This design was run with a modified .lib file in place of the original IHP SG13G2 PDK's. Gate delays, capacitances and power were changed (see the excerpt below), so these are not the results of the original IHP SG13G2. The PDK's .lef, .gds and wire RC files are unchanged.

### config.mk
export PLATFORM = ihp-sg13g2
export DESIGN_NAME = alu_decoder_seq
export DESIGN_NICKNAME = d
export VERILOG_FILES = /design/src/rtl/alu_decoder_seq.sv
export SDC_FILE = /design/constraint.sdc
export NUM_CORES = 1
export LEC_CHECK = 0
export BUFFER_PORTS_ARGS = -buffer_cell sg13g2_buf_2
export CAP_MARGIN = 0
export CORE_AREA = 24 24 87 90
export DETAILED_ROUTE_END_ITERATION = 8
export DIE_AREA = 0 0 111 114
export LIB_FILES = /design/modified/sg13g2_stdcell_typ_1p20V_25C.lib
export PLACE_DENSITY = 0.86
export SLEW_MARGIN = 25
export SYNTH_ARGS = -nofsm -noshare
export SYNTH_HDL_FRONTEND = slang
export SYNTH_SLANG_ARGS = --single-unit
### constraint.sdc
create_clock -name clk -period 1.6 [get_ports clk]
set_input_delay 0.48 -clock clk [delete_from_list [all_inputs] [get_ports clk]]
set_output_delay 0.48 -clock clk [all_outputs]
set_load 0.01 [all_outputs]
### src/rtl/alu_decoder_seq.sv
// RV32 ALU control decoder with RV32M recognition and an iterative mul/div step sequencer.
// Optional build macro MD_EARLY_OUT_EN: divide/remainder by zero skips the iteration phase.
module alu_decoder_seq #(
  parameter int CTRL_W    = 4,
  parameter int MD_CYCLES = 32,
  parameter int CNT_W     = 6
) (
  input  logic              clk,
  input  logic              rst_n,
  input  logic              flush,
  input  logic              in_valid,
  output logic              in_ready,
  input  logic [1:0]        alu_op,
  input  logic [2:0]        funct3,
  input  logic              funct7_5,
  input  logic              funct7_0,
  input  logic              op5,
  input  logic              md_zero,
  output logic              out_valid,
  input  logic              out_ready,
  output logic [CTRL_W-1:0] alu_ctrl,
  output logic              is_muldiv,
  output logic [2:0]        md_op,
  output logic              md_step,
  output logic              md_first,
  output logic              md_last,
  output logic              illegal
);

  localparam logic [3:0] C_ADD   = 4'b0000;
  localparam logic [3:0] C_SUB   = 4'b0001;
  localparam logic [3:0] C_AND   = 4'b0010;
  localparam logic [3:0] C_OR    = 4'b0011;
  localparam logic [3:0] C_XOR   = 4'b0100;
  localparam logic [3:0] C_SLT   = 4'b0101;
  localparam logic [3:0] C_SLTU  = 4'b0110;
  localparam logic [3:0] C_SLL   = 4'b0111;
  localparam logic [3:0] C_SRL   = 4'b1000;
  localparam logic [3:0] C_SRA   = 4'b1001;
  localparam logic [3:0] C_PASSB = 4'b1010;
  localparam logic [3:0] C_ILL   = 4'b1111;

  localparam logic [CNT_W-1:0] CNT_LAST = CNT_W'(MD_CYCLES - 1);

  typedef enum logic [1:0] {IDLE, MD_RUN, MD_DONE} state_t;

  state_t           state;
  logic [CNT_W-1:0] cnt;
  logic [3:0]       ctrl_q;
  logic [3:0]       ctrl_next;
  logic             is_m;
  logic             is_ill;
  logic             early;
  logic             accept;

  function automatic logic [3:0] decode_ctrl(input logic [1:0] aop, input logic [2:0] f3,
                                             input logic f75, input logic o5);
    logic [3:0] c;
    c = C_ADD;
    case (aop)
      2'b00: c = C_ADD;
      2'b01: c = C_SUB;
      2'b11: c = C_PASSB;
      default: begin
        case (f3)
          3'b000:  c = (o5 & f75) ? C_SUB : C_ADD;
          3'b001:  c = C_SLL;
          3'b010:  c = C_SLT;
          3'b011:  c = C_SLTU;
          3'b100:  c = C_XOR;
          3'b101:  c = f75 ? C_SRA : C_SRL;
          3'b110:  c = C_OR;
          default: c = C_AND;
        endcase
      end
    endcase
    return c;
  endfunction

  always_comb begin
    is_m      = (alu_op == 2'b10) & op5 & funct7_0 & ~funct7_5;
    is_ill    = (alu_op == 2'b10) & op5 & funct7_5 &
                (funct7_0 | ~((funct3 == 3'b000) | (funct3 == 3'b101)));
    ctrl_next = is_ill ? C_ILL : (is_m ? C_ADD : decode_ctrl(alu_op, funct3, funct7_5, op5));
  end

`ifdef MD_EARLY_OUT_EN
  assign early = funct3[2] & md_zero;
`else
  logic unused_md_zero;
  assign unused_md_zero = md_zero;
  assign early = 1'b0;
`endif

  assign in_ready = (state == IDLE) & (~out_valid | out_ready) & ~flush;
  assign accept   = in_valid & in_ready;

  // Step strobes depend only on state/counter so the datapath sees no input-driven glitches.
  assign md_step  = (state == MD_RUN);
  assign md_first = md_step & (cnt == '0);
  assign md_last  = md_step & (cnt == CNT_LAST);
  assign alu_ctrl = CTRL_W'(ctrl_q);

  always_ff @(posedge clk or negedge rst_n) begin
    if (!rst_n) begin
      state     <= IDLE;
      cnt       <= '0;
      out_valid <= 1'b0;
      ctrl_q    <= C_ADD;
      is_muldiv <= 1'b0;
      md_op     <= 3'b000;
      illegal   <= 1'b0;
    end else if (flush) begin
      state     <= IDLE;
      cnt       <= '0;
      out_valid <= 1'b0;
    end else begin
      case (state)
        IDLE: begin
          if (out_valid & out_ready) out_valid <= 1'b0;
          if (accept) begin
            ctrl_q    <= ctrl_next;
            illegal   <= is_ill;
            is_muldiv <= is_m;
            md_op     <= is_m ? funct3 : 3'b000;
            if (is_m & ~early) begin
              state     <= MD_RUN;
              cnt       <= '0;
              out_valid <= 1'b0;
            end else if (is_m) begin
              state     <= MD_DONE;
              out_valid <= 1'b1;
            end else begin
              out_valid <= 1'b1;
            end
          end
        end
        MD_RUN: begin
          cnt <= cnt + 1'b1;
          if (cnt == CNT_LAST) begin
            state     <= MD_DONE;
            cnt       <= '0;
            out_valid <= 1'b1;
          end
        end
        MD_DONE: begin
          if (out_ready) begin
            state     <= IDLE;
            out_valid <= 1'b0;
          end
        end
        default: state <= IDLE;
      endcase
    end
  end

endmodule

### ihp-sg13g2_excerpts/config.mk
# From ihp-sg13g2/config.mk (excerpt)
# A value set with ?= is a default, which the design's own settings replace.
export DONT_USE_CELLS += \
sg13g2_lgcp_1 \
sg13g2_sighold \
sg13g2_slgcp_1 \
sg13g2_dfrbp_2
export IO_PLACER_V ?= Metal2
export IO_PLACER_H ?= Metal3
export CORE_MARGIN ?= 17.5
export PLACE_DENSITY ?= 0.65
export MIN_ROUTING_LAYER    ?= Metal2
export MAX_ROUTING_LAYER    ?= Metal5
### ihp-sg13g2_excerpts/tech.lef
# From ihp-sg13g2/lef/sg13g2_tech.lef (excerpt)
LAYER Metal1
  TYPE ROUTING ;
  DIRECTION HORIZONTAL ;
  PITCH 0.42 ;
  WIDTH 0.16 ;
END Metal1
LAYER Metal2
  TYPE ROUTING ;
  DIRECTION VERTICAL ;
  PITCH 0.48 ;
  WIDTH 0.20 ;
END Metal2
LAYER Metal3
  TYPE ROUTING ;
  DIRECTION HORIZONTAL ;
  PITCH 0.42 ;
  WIDTH 0.20 ;
END Metal3
LAYER Metal4
  TYPE ROUTING ;
  DIRECTION VERTICAL ;
  PITCH 0.48 ;
  WIDTH 0.20 ;
END Metal4
LAYER Metal5
  TYPE ROUTING ;
  DIRECTION HORIZONTAL ;
  PITCH 0.42 ;
  WIDTH 0.20 ;
END Metal5
# From ihp-sg13g2/lef/sg13g2_stdcell.lef (excerpt)
SITE CoreSite
  CLASS CORE ;
  SIZE 0.48 BY 3.78 ;
END CoreSite
### ihp-sg13g2_excerpts/setRC.tcl
# From ihp-sg13g2/setRC.tcl (excerpt)
# Resistance in kohm and capacitance in pF, per um of wire. Final timing uses extracted values instead.
set_layer_rc -layer Metal2 -resistance 2.53519E-03 -capacitance 1.69121E-04
set_layer_rc -layer Metal3 -resistance 1.54329E-03 -capacitance 1.82832E-04
set_layer_rc -layer Metal4 -resistance 6.31424E-04 -capacitance 1.66454E-04
set_layer_rc -layer Metal5 -resistance 6.84051E-04 -capacitance 8.57431E-05
set_wire_rc -signal -resistance 2.07259E-03 -capacitance 1.73072E-04
set_wire_rc -clock -resistance 2.48603E-03 -capacitance 1.44812E-04
### ihp-sg13g2_excerpts/modified/cells.lib
/* Modified .lib (not the original IHP SG13G2 values) */
/* An excerpt, not the whole library; the values are the modified ones that the flow read. It holds,
   for a selection of cell families, the type with the most instances after synthesis of the first
   run. Some cells of the worst setup path after layout of the first run are included. Delay tables
   are given for some arcs of that path, cut to the rows and columns near its slews and loads. The
   other tables are samples, cut to their first index points. Everything else is left out. */
/* /design/modified/sg13g2_stdcell_typ_1p20V_25C.lib (modified) */
library (sg13g2_stdcell_typ_1p20V_25C) {
  delay_model : table_lookup;
  capacitive_load_unit (1,pf);
  leakage_power_unit : "1pW";
  time_unit : "1ns";
  voltage_unit : "1V";
  input_threshold_pct_fall : 50;
  input_threshold_pct_rise : 50;
  nom_voltage : 1.2;
  output_threshold_pct_fall : 50;
  output_threshold_pct_rise : 50;
  slew_lower_threshold_pct_fall : 20;
  slew_lower_threshold_pct_rise : 20;
  slew_upper_threshold_pct_fall : 80;
  slew_upper_threshold_pct_rise : 80;
  power_lut_template (POWER_7x7ds1) {
    variable_1 : input_transition_time;
    variable_2 : total_output_net_capacitance;
  }
  lu_table_template (TIMING_DELAY_7x7ds1) {
    variable_1 : input_net_transition;
    variable_2 : total_output_net_capacitance;
  }
  power_lut_template (passive_POWER_7x1ds1) {
    variable_1 : input_transition_time;
  }
  cell (sg13g2_a21oi_1) {
    area : 9.072;
    cell_leakage_power : 270.166;
    pin (Y) {
      direction : "output";
      function : "!((A1*A2)+B1)";
      max_capacitance : 0.3;
      timing () {
        related_pin : "A1";
        timing_sense : negative_unate;
        timing_type : combinational;
        cell_rise (TIMING_DELAY_7x7ds1) {
          index_1 ("0.0186, 0.0966, 0.174");
          index_2 ("0.001, 0.0234");
          values ( \
            "0.0436265, 0.166194", \
            "0.0675625, 0.196381", \
            "0.080665, 0.22176" \
          );
        }
      }
      internal_power () {
        related_pin : "B1";
        rise_power (POWER_7x7ds1) {
          index_1 ("0.0186, 0.0966");
          index_2 ("0.001, 0.0234, 0.039");
          values ( \
            "0.00407884, 0.00489266, 0.00481759", \
            "0.00397073, 0.00444002, 0.00452738" \
          );
        }
      }
    }
    pin (A1) {
      direction : "input";
      capacitance : 0.00265225;
    }
    pin (A2) {
      direction : "input";
      capacitance : 0.00268355;
    }
    pin (B1) {
      direction : "input";
      capacitance : 0.0025329;
    }
  }
  cell (sg13g2_and2_1) {
    area : 9.072;
    cell_leakage_power : 246.322;
    pin (X) {
      direction : "output";
      function : "(A*B)";
      max_capacitance : 0.3;
      timing () {
        related_pin : "A";
        timing_sense : positive_unate;
        timing_type : combinational;
        cell_rise (TIMING_DELAY_7x7ds1) {
          index_1 ("0.0186, 0.0966");
          index_2 ("0.001, 0.0234");
          values ( \
            "0.051712, 0.105364", \
            "0.07682, 0.131231" \
          );
        }
      }
    }
    pin (A) {
      direction : "input";
      capacitance : 0.00188149;
    }
    pin (B) {
      direction : "input";
      capacitance : 0.00187673;
    }
  }
  cell (sg13g2_buf_2) {
    area : 9.072;
    pin (X) {
      direction : "output";
      function : "A";
      max_capacitance : 0.6;
      timing () {
        related_pin : "A";
        timing_sense : positive_unate;
        timing_type : combinational;
        cell_rise (TIMING_DELAY_7x7ds1) {
          index_1 ("0.0186, 0.0966, 0.174, 0.3294");
          index_2 ("0.001, 0.0468");
          values ( \
            "0.0538256, 0.121154", \
            "0.0897681, 0.158134", \
            "0.113024, 0.182812", \
            "0.14668, 0.220528" \
          );
        }
      }
    }
    pin (A) {
      direction : "input";
      capacitance : 0.0021216;
    }
  }
  cell (sg13g2_buf_8) {
    area : 23.5872;
    cell_leakage_power : 1025.18;
    pin (X) {
      direction : "output";
      function : "A";
      max_capacitance : 2.4;
    }
    pin (A) {
      direction : "input";
      capacitance : 0.00693828;
    }
  }
  cell (sg13g2_dfrbpq_1) {
    area : 48.9888;
    cell_leakage_power : 1245.66;
    pin (Q) {
      direction : "output";
      function : "IQ";
      max_capacitance : 0.3;
      timing () {
        related_pin : "CLK";
        timing_sense : non_unate;
        timing_type : rising_edge;
        cell_rise (TIMING_DELAY_7x7ds1) {
          index_1 ("0.0186, 0.0966");
          index_2 ("0.001, 0.0234, 0.039");
          values ( \
            "0.0953503, 0.135149, 0.161572", \
            "0.118269, 0.158418, 0.184912" \
          );
        }
      }
    }
    pin (CLK) {
      direction : "input";
      capacitance : 0.00218805;
      internal_power () {
        rise_power (passive_POWER_7x1ds1) {
          index_1 ("0.0186, 0.0966");
          values ( \
            "0.0174539, 0.0168436" \
          );
        }
      }
    }
    pin (D) {
      direction : "input";
      capacitance : 0.0011215;
    }
    pin (RESET_B) {
      direction : "input";
      capacitance : 0.00401846;
    }
    ff (IQ,IQN) {
      clear : "RESET_B'";
      clocked_on : "CLK";
      next_state : "D";
    }
  }
  cell (sg13g2_inv_1) {
    area : 5.4432;
    cell_leakage_power : 93.2447;
    pin (Y) {
      direction : "output";
      function : "!(A)";
      max_capacitance : 0.3;
      timing () {
        related_pin : "A";
        timing_sense : negative_unate;
        timing_type : combinational;
        cell_rise (TIMING_DELAY_7x7ds1) {
          index_1 ("0.0186, 0.0966");
          index_2 ("0.001, 0.0234");
          values ( \
            "0.0164518, 0.0679175", \
            "0.0318667, 0.101903" \
          );
        }
      }
    }
    pin (A) {
      direction : "input";
      capacitance : 0.00240866;
    }
  }
  cell (sg13g2_mux2_2) {
    area : 19.9584;
    cell_leakage_power : 705.186;
    pin (X) {
      direction : "output";
      function : "(!S*A0)+(S*A1)";
      max_capacitance : 0.6;
      timing () {
        related_pin : "A0";
        timing_sense : positive_unate;
        timing_type : combinational;
        cell_rise (TIMING_DELAY_7x7ds1) {
          index_1 ("0.0186, 0.0966");
          index_2 ("0.001, 0.0468, 0.078");
          values ( \
            "0.071109, 0.132532, 0.167459", \
            "0.100874, 0.162651, 0.197521" \
          );
        }
      }
    }
    pin (A0) {
      direction : "input";
      capacitance : 0.00296613;
    }
    pin (A1) {
      direction : "input";
      capacitance : 0.00307654;
    }
    pin (S) {
      direction : "input";
      capacitance : 0.00539513;
    }
  }
  cell (sg13g2_nand2_1) {
    area : 7.2576;
    cell_leakage_power : 180.365;
    pin (Y) {
      direction : "output";
      function : "!(A*B)";
      max_capacitance : 0.3;
      timing () {
        related_pin : "A";
        timing_sense : negative_unate;
        timing_type : combinational;
        cell_rise (TIMING_DELAY_7x7ds1) {
          index_1 ("0.0186, 0.0966, 0.174");
          index_2 ("0.001, 0.0234, 0.039");
          values ( \
            "0.020219, 0.0773057, 0.115785", \
            "0.038898, 0.115267, 0.155119", \
            "0.0482196, 0.145344, 0.189956" \
          );
        }
      }
    }
    pin (A) {
      direction : "input";
      capacitance : 0.00285707;
    }
    pin (B) {
      direction : "input";
      capacitance : 0.00294834;
    }
  }
  cell (sg13g2_nor2_1) {
    area : 7.2576;
    cell_leakage_power : 227.21;
    pin (Y) {
      direction : "output";
      function : "!(A+B)";
      max_capacitance : 0.3;
    }
    pin (A) {
      direction : "input";
      capacitance : 0.00334475;
    }
    pin (B) {
      direction : "input";
      capacitance : 0.00321097;
    }
  }
  cell (sg13g2_nor2b_1) {
    area : 9.072;
    pin (Y) {
      direction : "output";
      function : "!(A+!B_N)";
      max_capacitance : 0.3;
      timing () {
        related_pin : "A";
        timing_sense : negative_unate;
        timing_type : combinational;
        cell_fall (TIMING_DELAY_7x7ds1) {
          index_1 ("0.0186, 0.0966, 0.174");
          index_2 ("0.001, 0.0234");
          values ( \
            "0.0133376, 0.0449646", \
            "0.0262783, 0.0730707", \
            "0.0332336, 0.0940315" \
          );
        }
      }
    }
    pin (A) {
      direction : "input";
      capacitance : 0.00321583;
    }
    pin (B_N) {
      direction : "input";
      capacitance : 0.00249252;
    }
  }
  cell (sg13g2_nor4_1) {
    area : 10.8864;
    pin (Y) {
      direction : "output";
      function : "!(A+B+C+D)";
      max_capacitance : 0.3;
      timing () {
        related_pin : "D";
        timing_sense : negative_unate;
        timing_type : combinational;
        cell_rise (TIMING_DELAY_7x7ds1) {
          index_1 ("0.0186, 0.0966");
          index_2 ("0.001, 0.0234");
          values ( \
            "0.0434823, 0.207817", \
            "0.0584016, 0.223358" \
          );
        }
      }
    }
    pin (A) {
      direction : "input";
      capacitance : 0.00328543;
    }
    pin (B) {
      direction : "input";
      capacitance : 0.0033033;
    }
    pin (C) {
      direction : "input";
      capacitance : 0.00326956;
    }
    pin (D) {
      direction : "input";
      capacitance : 0.00311585;
    }
  }
  cell (sg13g2_o21ai_1) {
    area : 9.072;
    cell_leakage_power : 312.801;
    pin (Y) {
      direction : "output";
      function : "!((A1+A2)*B1)";
      max_capacitance : 0.3;
      timing () {
        related_pin : "A1";
        timing_sense : negative_unate;
        timing_type : combinational;
        cell_rise (TIMING_DELAY_7x7ds1) {
          index_1 ("0.0186, 0.0966");
          index_2 ("0.001, 0.0234, 0.039");
          values ( \
            "0.0608258, 0.203501, 0.301195", \
            "0.086767, 0.232989, 0.330942" \
          );
        }
      }
      internal_power () {
        related_pin : "B1";
        rise_power (POWER_7x7ds1) {
          index_1 ("0.0186, 0.0966, 0.174");
          index_2 ("0.001, 0.0234, 0.039");
          values ( \
            "0.00195054, 0.00254204, 0.00253326", \
            "0.0017739, 0.00227019, 0.00231508", \
            "0.00194467, 0.00210359, 0.00226063" \
          );
        }
      }
    }
    pin (A1) {
      direction : "input";
      capacitance : 0.00249495;
    }
    pin (A2) {
      direction : "input";
      capacitance : 0.00247204;
    }
    pin (B1) {
      direction : "input";
      capacitance : 0.00237513;
    }
  }
  cell (sg13g2_or4_1) {
    area : 14.5152;
    cell_leakage_power : 171.27;
    pin (X) {
      direction : "output";
      function : "(A+B+C+D)";
      max_capacitance : 0.3;
      timing () {
        related_pin : "A";
        timing_sense : positive_unate;
        timing_type : combinational;
        cell_rise (TIMING_DELAY_7x7ds1) {
          index_1 ("0.0186, 0.0966");
          index_2 ("0.001, 0.0234");
          values ( \
            "0.0412055, 0.0836865", \
            "0.0674843, 0.109872" \
          );
        }
      }
    }
    pin (A) {
      direction : "input";
      capacitance : 0.00261373;
    }
    pin (B) {
      direction : "input";
      capacitance : 0.00252212;
    }
    pin (C) {
      direction : "input";
      capacitance : 0.00248903;
    }
    pin (D) {
      direction : "input";
      capacitance : 0.00240611;
    }
  }
  cell (sg13g2_xnor2_1) {
    area : 14.5152;
    cell_leakage_power : 545.348;
    pin (Y) {
      direction : "output";
      function : "!(A^B)";
      max_capacitance : 0.3;
      timing () {
        related_pin : "A";
        timing_sense : non_unate;
        timing_type : combinational;
        cell_rise (TIMING_DELAY_7x7ds1) {
          index_1 ("0.0186, 0.0966, 0.174");
          index_2 ("0.001, 0.0234, 0.039");
          values ( \
            "0.0440608, 0.150996, 0.223841", \
            "0.0663696, 0.177052, 0.250192", \
            "0.0802282, 0.199557, 0.273329" \
          );
        }
      }
    }
    pin (A) {
      direction : "input";
      capacitance : 0.00455365;
    }
    pin (B) {
      direction : "input";
      capacitance : 0.00412153;
    }
  }
}
The following results are with the modified .lib, not the original.
# ---- Use of the excerpt's cells after synthesis of the first run
# cell_type count total_area_um2
set synth_cell_usage {}
lappend synth_cell_usage {dfrbpq_1 18 881.8}
lappend synth_cell_usage {inv_1 10 54.4}
lappend synth_cell_usage {a21oi_1 9 81.6}
lappend synth_cell_usage {o21ai_1 9 81.6}
lappend synth_cell_usage {nand2_1 9 65.3}
lappend synth_cell_usage {nor2_1 8 58.1}
lappend synth_cell_usage {and2_1 6 54.4}
lappend synth_cell_usage {or4_1 4 58.1}
lappend synth_cell_usage {buf_8 3 70.8}
lappend synth_cell_usage {nor4_1 3 32.7}
lappend synth_cell_usage {buf_2 3 27.2}
lappend synth_cell_usage {nor2b_1 3 27.2}
lappend synth_cell_usage {mux2_2 1 20.0}
lappend synth_cell_usage {xnor2_1 1 14.5}
lappend synth_cell_usage {{other types (15)} 46 493.4}
lappend synth_cell_usage {{all cells} 133 2021.1}

# ---- Cell delays on the worst setup path of the routed design of the first run
# With extracted wires. A load is pins plus wire; the timer also models wire resistance, so a delay can differ from the table's value at that load.
dict set report layout_path_start {
  kind {input port to output port}
  input_arrival_ns 0.4800
}
# cell_type pins edge_in_out wire_delay_in_ns input_slew_ns load_pF cell_delay_ns t_out_ns
set layout_arcs {}
lappend layout_arcs {buf_2 {A -> X} {rise -> rise} 0.0000 0.0001 0.0178 0.0698 0.5499}
lappend layout_arcs {nor2b_1 {A -> Y} {rise -> fall} 0.0001 0.0438 0.0188 0.0463 0.5963}
lappend layout_arcs {nor4_1 {D -> Y} {fall -> rise} 0.0002 0.0424 0.0068 0.0910 0.6875}
lappend layout_arcs {buf_2 {A -> X} {rise -> rise} 0.0001 0.1043 0.0134 0.1105 0.7981}
dict set report layout_path_end {
  t_arrival_ns 0.7984
  required_time_ns 1.1200
  setup_slack_ns 0.3216
}

The following results are with the modified .lib, not the original.
==> results of run 1 <==
## power breakdown
part / internal (mW) / switching, mW / total (mW)
registers: 1.00 / 0.00801 / 1.01
clock network: 0.0964 / 0.0919 / 0.188
logic: 0.0618 / 0.0502 / 0.112
total: 1.16 / 0.150 / 1.31
## path summary, 6_finish.rpt
| kind | from | to | slack (ns) | depth (start not counted) |
|---|---|---|---|---|
| hold reg to reg | illegal | illegal | 0.20 | 2 |
| setup / recovery | out_ready | in_ready | 0.32 | 4 |
| min in group asynchronous | rst_n | state[0] | 0.49 | 1 |
| max in group asynchronous | rst_n | md_op[0] | 0.88 | 2 |
| setup reg to reg | state[1] | alu_ctrl[1] | 0.83 | 5 |
| hold / removal | illegal | illegal | 0.20 | 2 |
## flip-flops by register name, summed over array words and instances (netlist names)
register / count
cnt: 6
alu_ctrl: 4
md_op: 3
state: 2
illegal: 1
is_muldiv: 1
out_valid: 1
## final cells by class
type                       instances  area, um2  area share (%)
inverter                          10       54.4            2.43
timing repair buffer              33        287            12.8
clock inverter                     2       10.9           0.485
multi-input combinational         97        965            43.0
clock buffer                       5       45.4            2.02
sequential                        18        882            39.3
## through the flow
step	setup WS [ns]	area, um2
6_report	0.322	2240
5_1_grt	0.281	2240
4_1_cts	0.332	2240
3_5_place_dp	0.332	2190
3_3_place_gp	0.338	2190
2_1_floorplan	0.382	2020
## synthesized netlist by cell type
cell / number
dfrbpq_1: 18
inv_1: 10
a21oi_1: 9
nand2_1: 9
o21ai_1: 9
nand2b_1: 8
nand3_1: 8
nor2_1: 8
nor3_1: 7
and2_1: 6
a21o_1: 5
a22oi_1: 4
or4_1: 4
a221oi_1: 3
buf_2: 3
buf_8: 3
nand4_1: 3
nor2b_1: 3
nor4_1: 3
and2_2: 1
and4_1: 1
buf_1: 1
buf_4: 1
mux2_1: 1
mux2_2: 1
nand3b_1: 1
or2_1: 1
xnor2_1: 1
xor2_1: 1
## critical path, cell delays in order
cell and delay, ns:
buf_2 0.07, nor2b_1 0.05, nor4_1 0.09, buf_2 0.11
## routing by layer
| metal | part of all wire [%] | vias up | wire length (um) |
|---|---|---|---|
| Metal1 | - | 543 | - |
| Metal2 | 55 | 500 | 2300 |
| Metal3 | 40 | 45 | 1680 |
| Metal4 | 5.3 | 0 | 225 |
| Metal5 | 0 | - | 0 |
## cells by family after synthesis
family          after synthesis  share of synthesized area (%)
simple gates                 63                           28.9
compound gates               30                           15.5
flops                        18                           43.6
buf+inv                      18                           8.62
xor+xnor                      2                           1.44
mux                           2                           1.89
==> impl_metrics.env, run 1 <==
export IMPL_synthesis_nets=147
export IMPL_finClkSkew_ns=0.00647
export IMPL_h_tree_depth=2
export IMPL_criticalPathCategory="in -> out"
export IMPL_grtUsagemetal4_pct=0
export IMPL_cts_hold_buf=0
export IMPL_finalCriticalPeriod_ns=1.28
export IMPL_grt_pass1_wl_um=6470
export IMPL_period_share_pct=79.9
export IMPL_io_pins=28
export IMPL_clock_path_buffers=2
export IMPL_die_x_um=111
export IMPL_hold_violations=0
export IMPL_drv_fanout=0
export IMPL_final_cell_count_no_fill=165
export IMPL_worstPathArrival_ns=0.80
export IMPL_drc_errors=0
export IMPL_setup_tns_ns=0
export IMPL_synth_top_area_share_pct=43.6
export IMPL_clkSinkCount=18
export IMPL_worst_pin_slew_ns=0.264
export IMPL_final_antenna_net_count=0
export IMPL_ir_drop_uv=5610
export IMPL_fin_hold_ws_ns=0.196
export IMPL_post_drt_wl_per_cell_um=25.5
export IMPL_final_util_pct=59.0
export IMPL_grt_setup_unrepaired="no"
export IMPL_overflow=0
export IMPL_maxCapViolCount=0
export IMPL_grt_use_metal2_pct=13.6
export IMPL_drt_iter0_markers=140
export IMPL_die_height_um=114
export IMPL_postSynthCellCount=133
export IMPL_dr_pass1_iters=4
export IMPL_nFillCells=220
export IMPL_cp_max_fo=4
export IMPL_min_path_type="reg -> reg"
export IMPL_cts_root_buf="buf_2"
export IMPL_yosysSeqAreaShare_pct=43.6
export IMPL_postCtsResizedCells=0
export IMPL_antenna_found_initial=0
export IMPL_ys_seq_elements=18
export IMPL_nets=179
export IMPL_cts_setup_buffers=0
export IMPL_dp_cells=158
export IMPL_clk_pin_slew_ns=0.06
export IMPL_vias_per_cell=6.59
export IMPL_endpoint_kind="primary output"
export IMPL_gp_congestion=0.481
export IMPL_rows=16
export IMPL_vias=1088
export IMPL_nWellTaps=0
export IMPL_cts_buffers=5
export IMPL_final_common_cell="buf_2"
export IMPL_max_freq_ghz=0.782
export IMPL_p_leak_nw=235
export IMPL_cp_start_kind="primary input"
export IMPL_worstSkewPairLatency_ns=0.18
export IMPL_grt_pass1_vias=999
export IMPL_cts_tree="built"
export IMPL_ys_types=29
export IMPL_numPortBuffers=26
export IMPL_maxSlewViolCount=0
export IMPL_slew_headroom_pct=89.5
export IMPL_status="complete, no violations"
export IMPL_num_antenna_cells=0
export IMPL_grt_total_usage_pct=4.77
export IMPL_grt_max_degree=9
export IMPL_synthToLayoutAreaGrowth_pct=11.0
export IMPL_core_area_um2=3800
export IMPL_routed_wl_um=4210
export IMPL_synth_avg_cell_area_um2=15.2
export IMPL_final_cell_mix="31 x buf_2, 18 x dfrbpq_1, 12 x inv_1"
export IMPL_power_mw=1.31
export IMPL_dpl_hpwl_um=3260
export IMPL_critical_path_required_ns=1.12
export IMPL_setup_violations=0
export IMPL_yosys_warnings=1
export IMPL_synth_top_area_cell="dfrbpq_1"
export IMPL_power_density_nw_per_um2=583
export IMPL_busiest_layer="Metal2"
export IMPL_initial_core_util_pct=53.1
export IMPL_die_area_um2=12700
export IMPL_drive_gt1_share_pct=20.0
export IMPL_grtUsagemetal3_pct=6.51
export IMPL_syn_area_um2=2020
export IMPL_synth_area_top_cells="dfrbpq_1 44%, a21oi_1 4.0%, o21ai_1 4.0%"
No activity file was read; power rests on OpenSTA's default activity.
==> run 2: changes to the inputs <==
- clock period: 1.6 -> 1.28 ns (I/O delays scaled with it)
The following results are with the modified .lib, not the original.
==> impl_metrics.env, run 2 (synthesis gave the netlist of run 1 again) <==
export IMPL_worst_pin_slew_ns=0.258
export IMPL_criticalPathCategory="reg -> out"
export IMPL_routed_wl_um=4000
export IMPL_cp_slowest_stage_delay_ns=0.17
export IMPL_nFillCells=208
export IMPL_drc_errors=0
export IMPL_cts_setup_buffers=0
export IMPL_min_path_type="reg -> reg"
export IMPL_seq_power_share_pct=77.1
export IMPL_die_height_um=114
export IMPL_pwr_share_comb_pct=8.5
export IMPL_ff2ff_setup_slack_ns=0.53
export IMPL_rows=16
export IMPL_cts_root_buf="buf_2"
export IMPL_wl_metal4_um=131
export IMPL_cp_start_kind="register"
export IMPL_cts_hold_buf=0
export IMPL_fin_hold_ws_ns=0.204
export IMPL_drive_gt1_share_pct=20.1
export IMPL_power_density_nw_per_um2=731
export IMPL_critical_path_required_ns=0.90
export IMPL_wl_metal2_um=2190
export IMPL_min_from="alu_ctrl[0]"
export IMPL_maxCapViolCount=0
export IMPL_final_area_um2=2240
export IMPL_largest_reg_flops=6
export IMPL_power_mw=1.63
export IMPL_grt_total_usage_pct=4.59
export IMPL_critPathSlowestCell="and4_1"
export IMPL_gp_congestion=0.482
export IMPL_grt_pass1_wl_um=6290
export IMPL_initial_core_util_pct=53.1
export IMPL_period_share_pct=87.9
export IMPL_internal_power_mw=1.45
export IMPL_nWellTaps=0
export IMPL_timing_rr_end="alu_ctrl[2]"
export IMPL_clk_pin_slew_ns=0.05
export IMPL_grt_setup_unrepaired="no"
export IMPL_vias=1073
export IMPL_placed_area_um2=2180
export IMPL_cts_buffers=5
export IMPL_drv_fanout=0
export IMPL_finalCriticalPeriod_ns=1.13
export IMPL_num_antenna_cells=0
export IMPL_die_area_um2=12700
export IMPL_clkSinkCount=18
export IMPL_nets=178
export IMPL_worstPathArrival_ns=0.74
export IMPL_drt_iter0_markers=135
export IMPL_p_switching_mw=0.186
export IMPL_overflow=0
export IMPL_cpLargestDelayFamily="simple AND/OR/NAND/NOR gates"
export IMPL_grtUsagemetal3_pct=6.48
export IMPL_top_register="cnt"
export IMPL_vias_per_cell=6.54
export IMPL_grtUsagemetal4_pct=0
export IMPL_p_clk_share_pct=14.4
export IMPL_antenna_found_initial=0
export IMPL_cp_num_buf_inv=1
export IMPL_busiest_layer="Metal2"
export IMPL_grt_pass1_vias=1009
export IMPL_final_common_cell="buf_2"
export IMPL_die_x_um=111
export IMPL_dr_pass1_iters=4
export IMPL_setup_violations=0
export IMPL_grt_max_degree=9
export IMPL_final_cell_mix="31 x buf_2, 18 x dfrbpq_1, 12 x inv_1"
export IMPL_final_antenna_net_count=0
export IMPL_post_drt_wl_per_cell_um=24.4
export IMPL_r2r_cells=4
export IMPL_reg2reg_from="state[1]"
export IMPL_postCtsResizedCells=0
export IMPL_dpl_hpwl_um=3190
export IMPL_min_path_cells=2
export IMPL_cp_max_fo=7
export IMPL_h_tree_depth=2
export IMPL_ir_drop_uv=4150
export IMPL_numPortBuffers=26
export IMPL_worstSkewPairLatency_ns=0.18
export IMPL_setup_tns_ns=0
export IMPL_worst_hold_path_endpoint="alu_ctrl[0]"
export IMPL_maxSlewViolCount=0
export IMPL_io_pins=28
export IMPL_final_cell_count_no_fill=164
export IMPL_path_cells="and4_1, and2_2, and2_1, buf_2"
export IMPL_finClkSkew_ns=0.00709
export IMPL_cts_tree="built"
export IMPL_p_sw_share_pct=11.4
export IMPL_synthToLayoutAreaGrowth_pct=10.7
export IMPL_metal3WireLength_um=1680
export IMPL_clock_path_buffers=2
export IMPL_core_area_um2=3800
export IMPL_max_freq_ghz=0.888
export IMPL_p_leak_nw=241
export IMPL_slew_headroom_pct=89.7
export IMPL_status="complete, no violations"
export IMPL_dp_cells=157
export IMPL_grt_use_metal2_pct=12.8
export IMPL_hold_violations=0
export IMPL_endpoint_kind="primary output"
run 2: changes by cell type in the layout (fill, tap and decap cells not counted), sizes merged:
cell  before  now
buf       38   37
run 2: cell type report:
type | instances | area [um2] | area share [%]
inverter | 10 | 54.4 | 2.43
clock buffer | 5 | 45.4 | 2.03
multi-input combinational | 97 | 965 | 43.1
sequential | 18 | 882 | 39.4
clock inverter | 2 | 10.9 | 0.487
timing repair buffer | 32 | 279 | 12.5
run 2: worst max path at each step:
stage               cells past startpoint  slack (ns)       end    from
floorplan                               2        0.25  in_ready   flush
global placement                        3        0.20  in_ready   flush
detailed placement                      3        0.21  in_ready   flush
CTS                                     4        0.15   md_last  cnt[0]
global route                            4         0.1   md_last  cnt[0]
finish                                  4        0.15   md_last  cnt[0]
run 2: power groups by stage:
stage                     combinational, mW  clock (mW)  sequential, mW
after floorplan                      0.0638           0            1.28
after global placement                0.137           0            1.28
after detailed placement              0.140           0            1.28
after CTS                             0.140       0.237            1.26
after global routing                  0.152       0.264            1.26
final                                 0.139       0.236            1.26
run 2: routing by layer:
layer	vias up	part of all wire [%]
Metal5	-	0
Metal4	0	3.3
Metal3	36	42
Metal2	495	55
Metal1	542	-
run 2: worst register-to-register path: cells and delay by family, from the launching register on:
kind	cells	stage delay (ns)
and+or+nand+nor	4	0.53
DFF	1	0.14
run 2: through the flow:
step	worst slack, ns	utilization [%]
after floorplan	0.254	-
after global placement	0.201	57.3
after detailed placement	0.206	57.3
after CTS	0.151	58.8
after global routing	0.0966	58.8
final	0.154	58.8
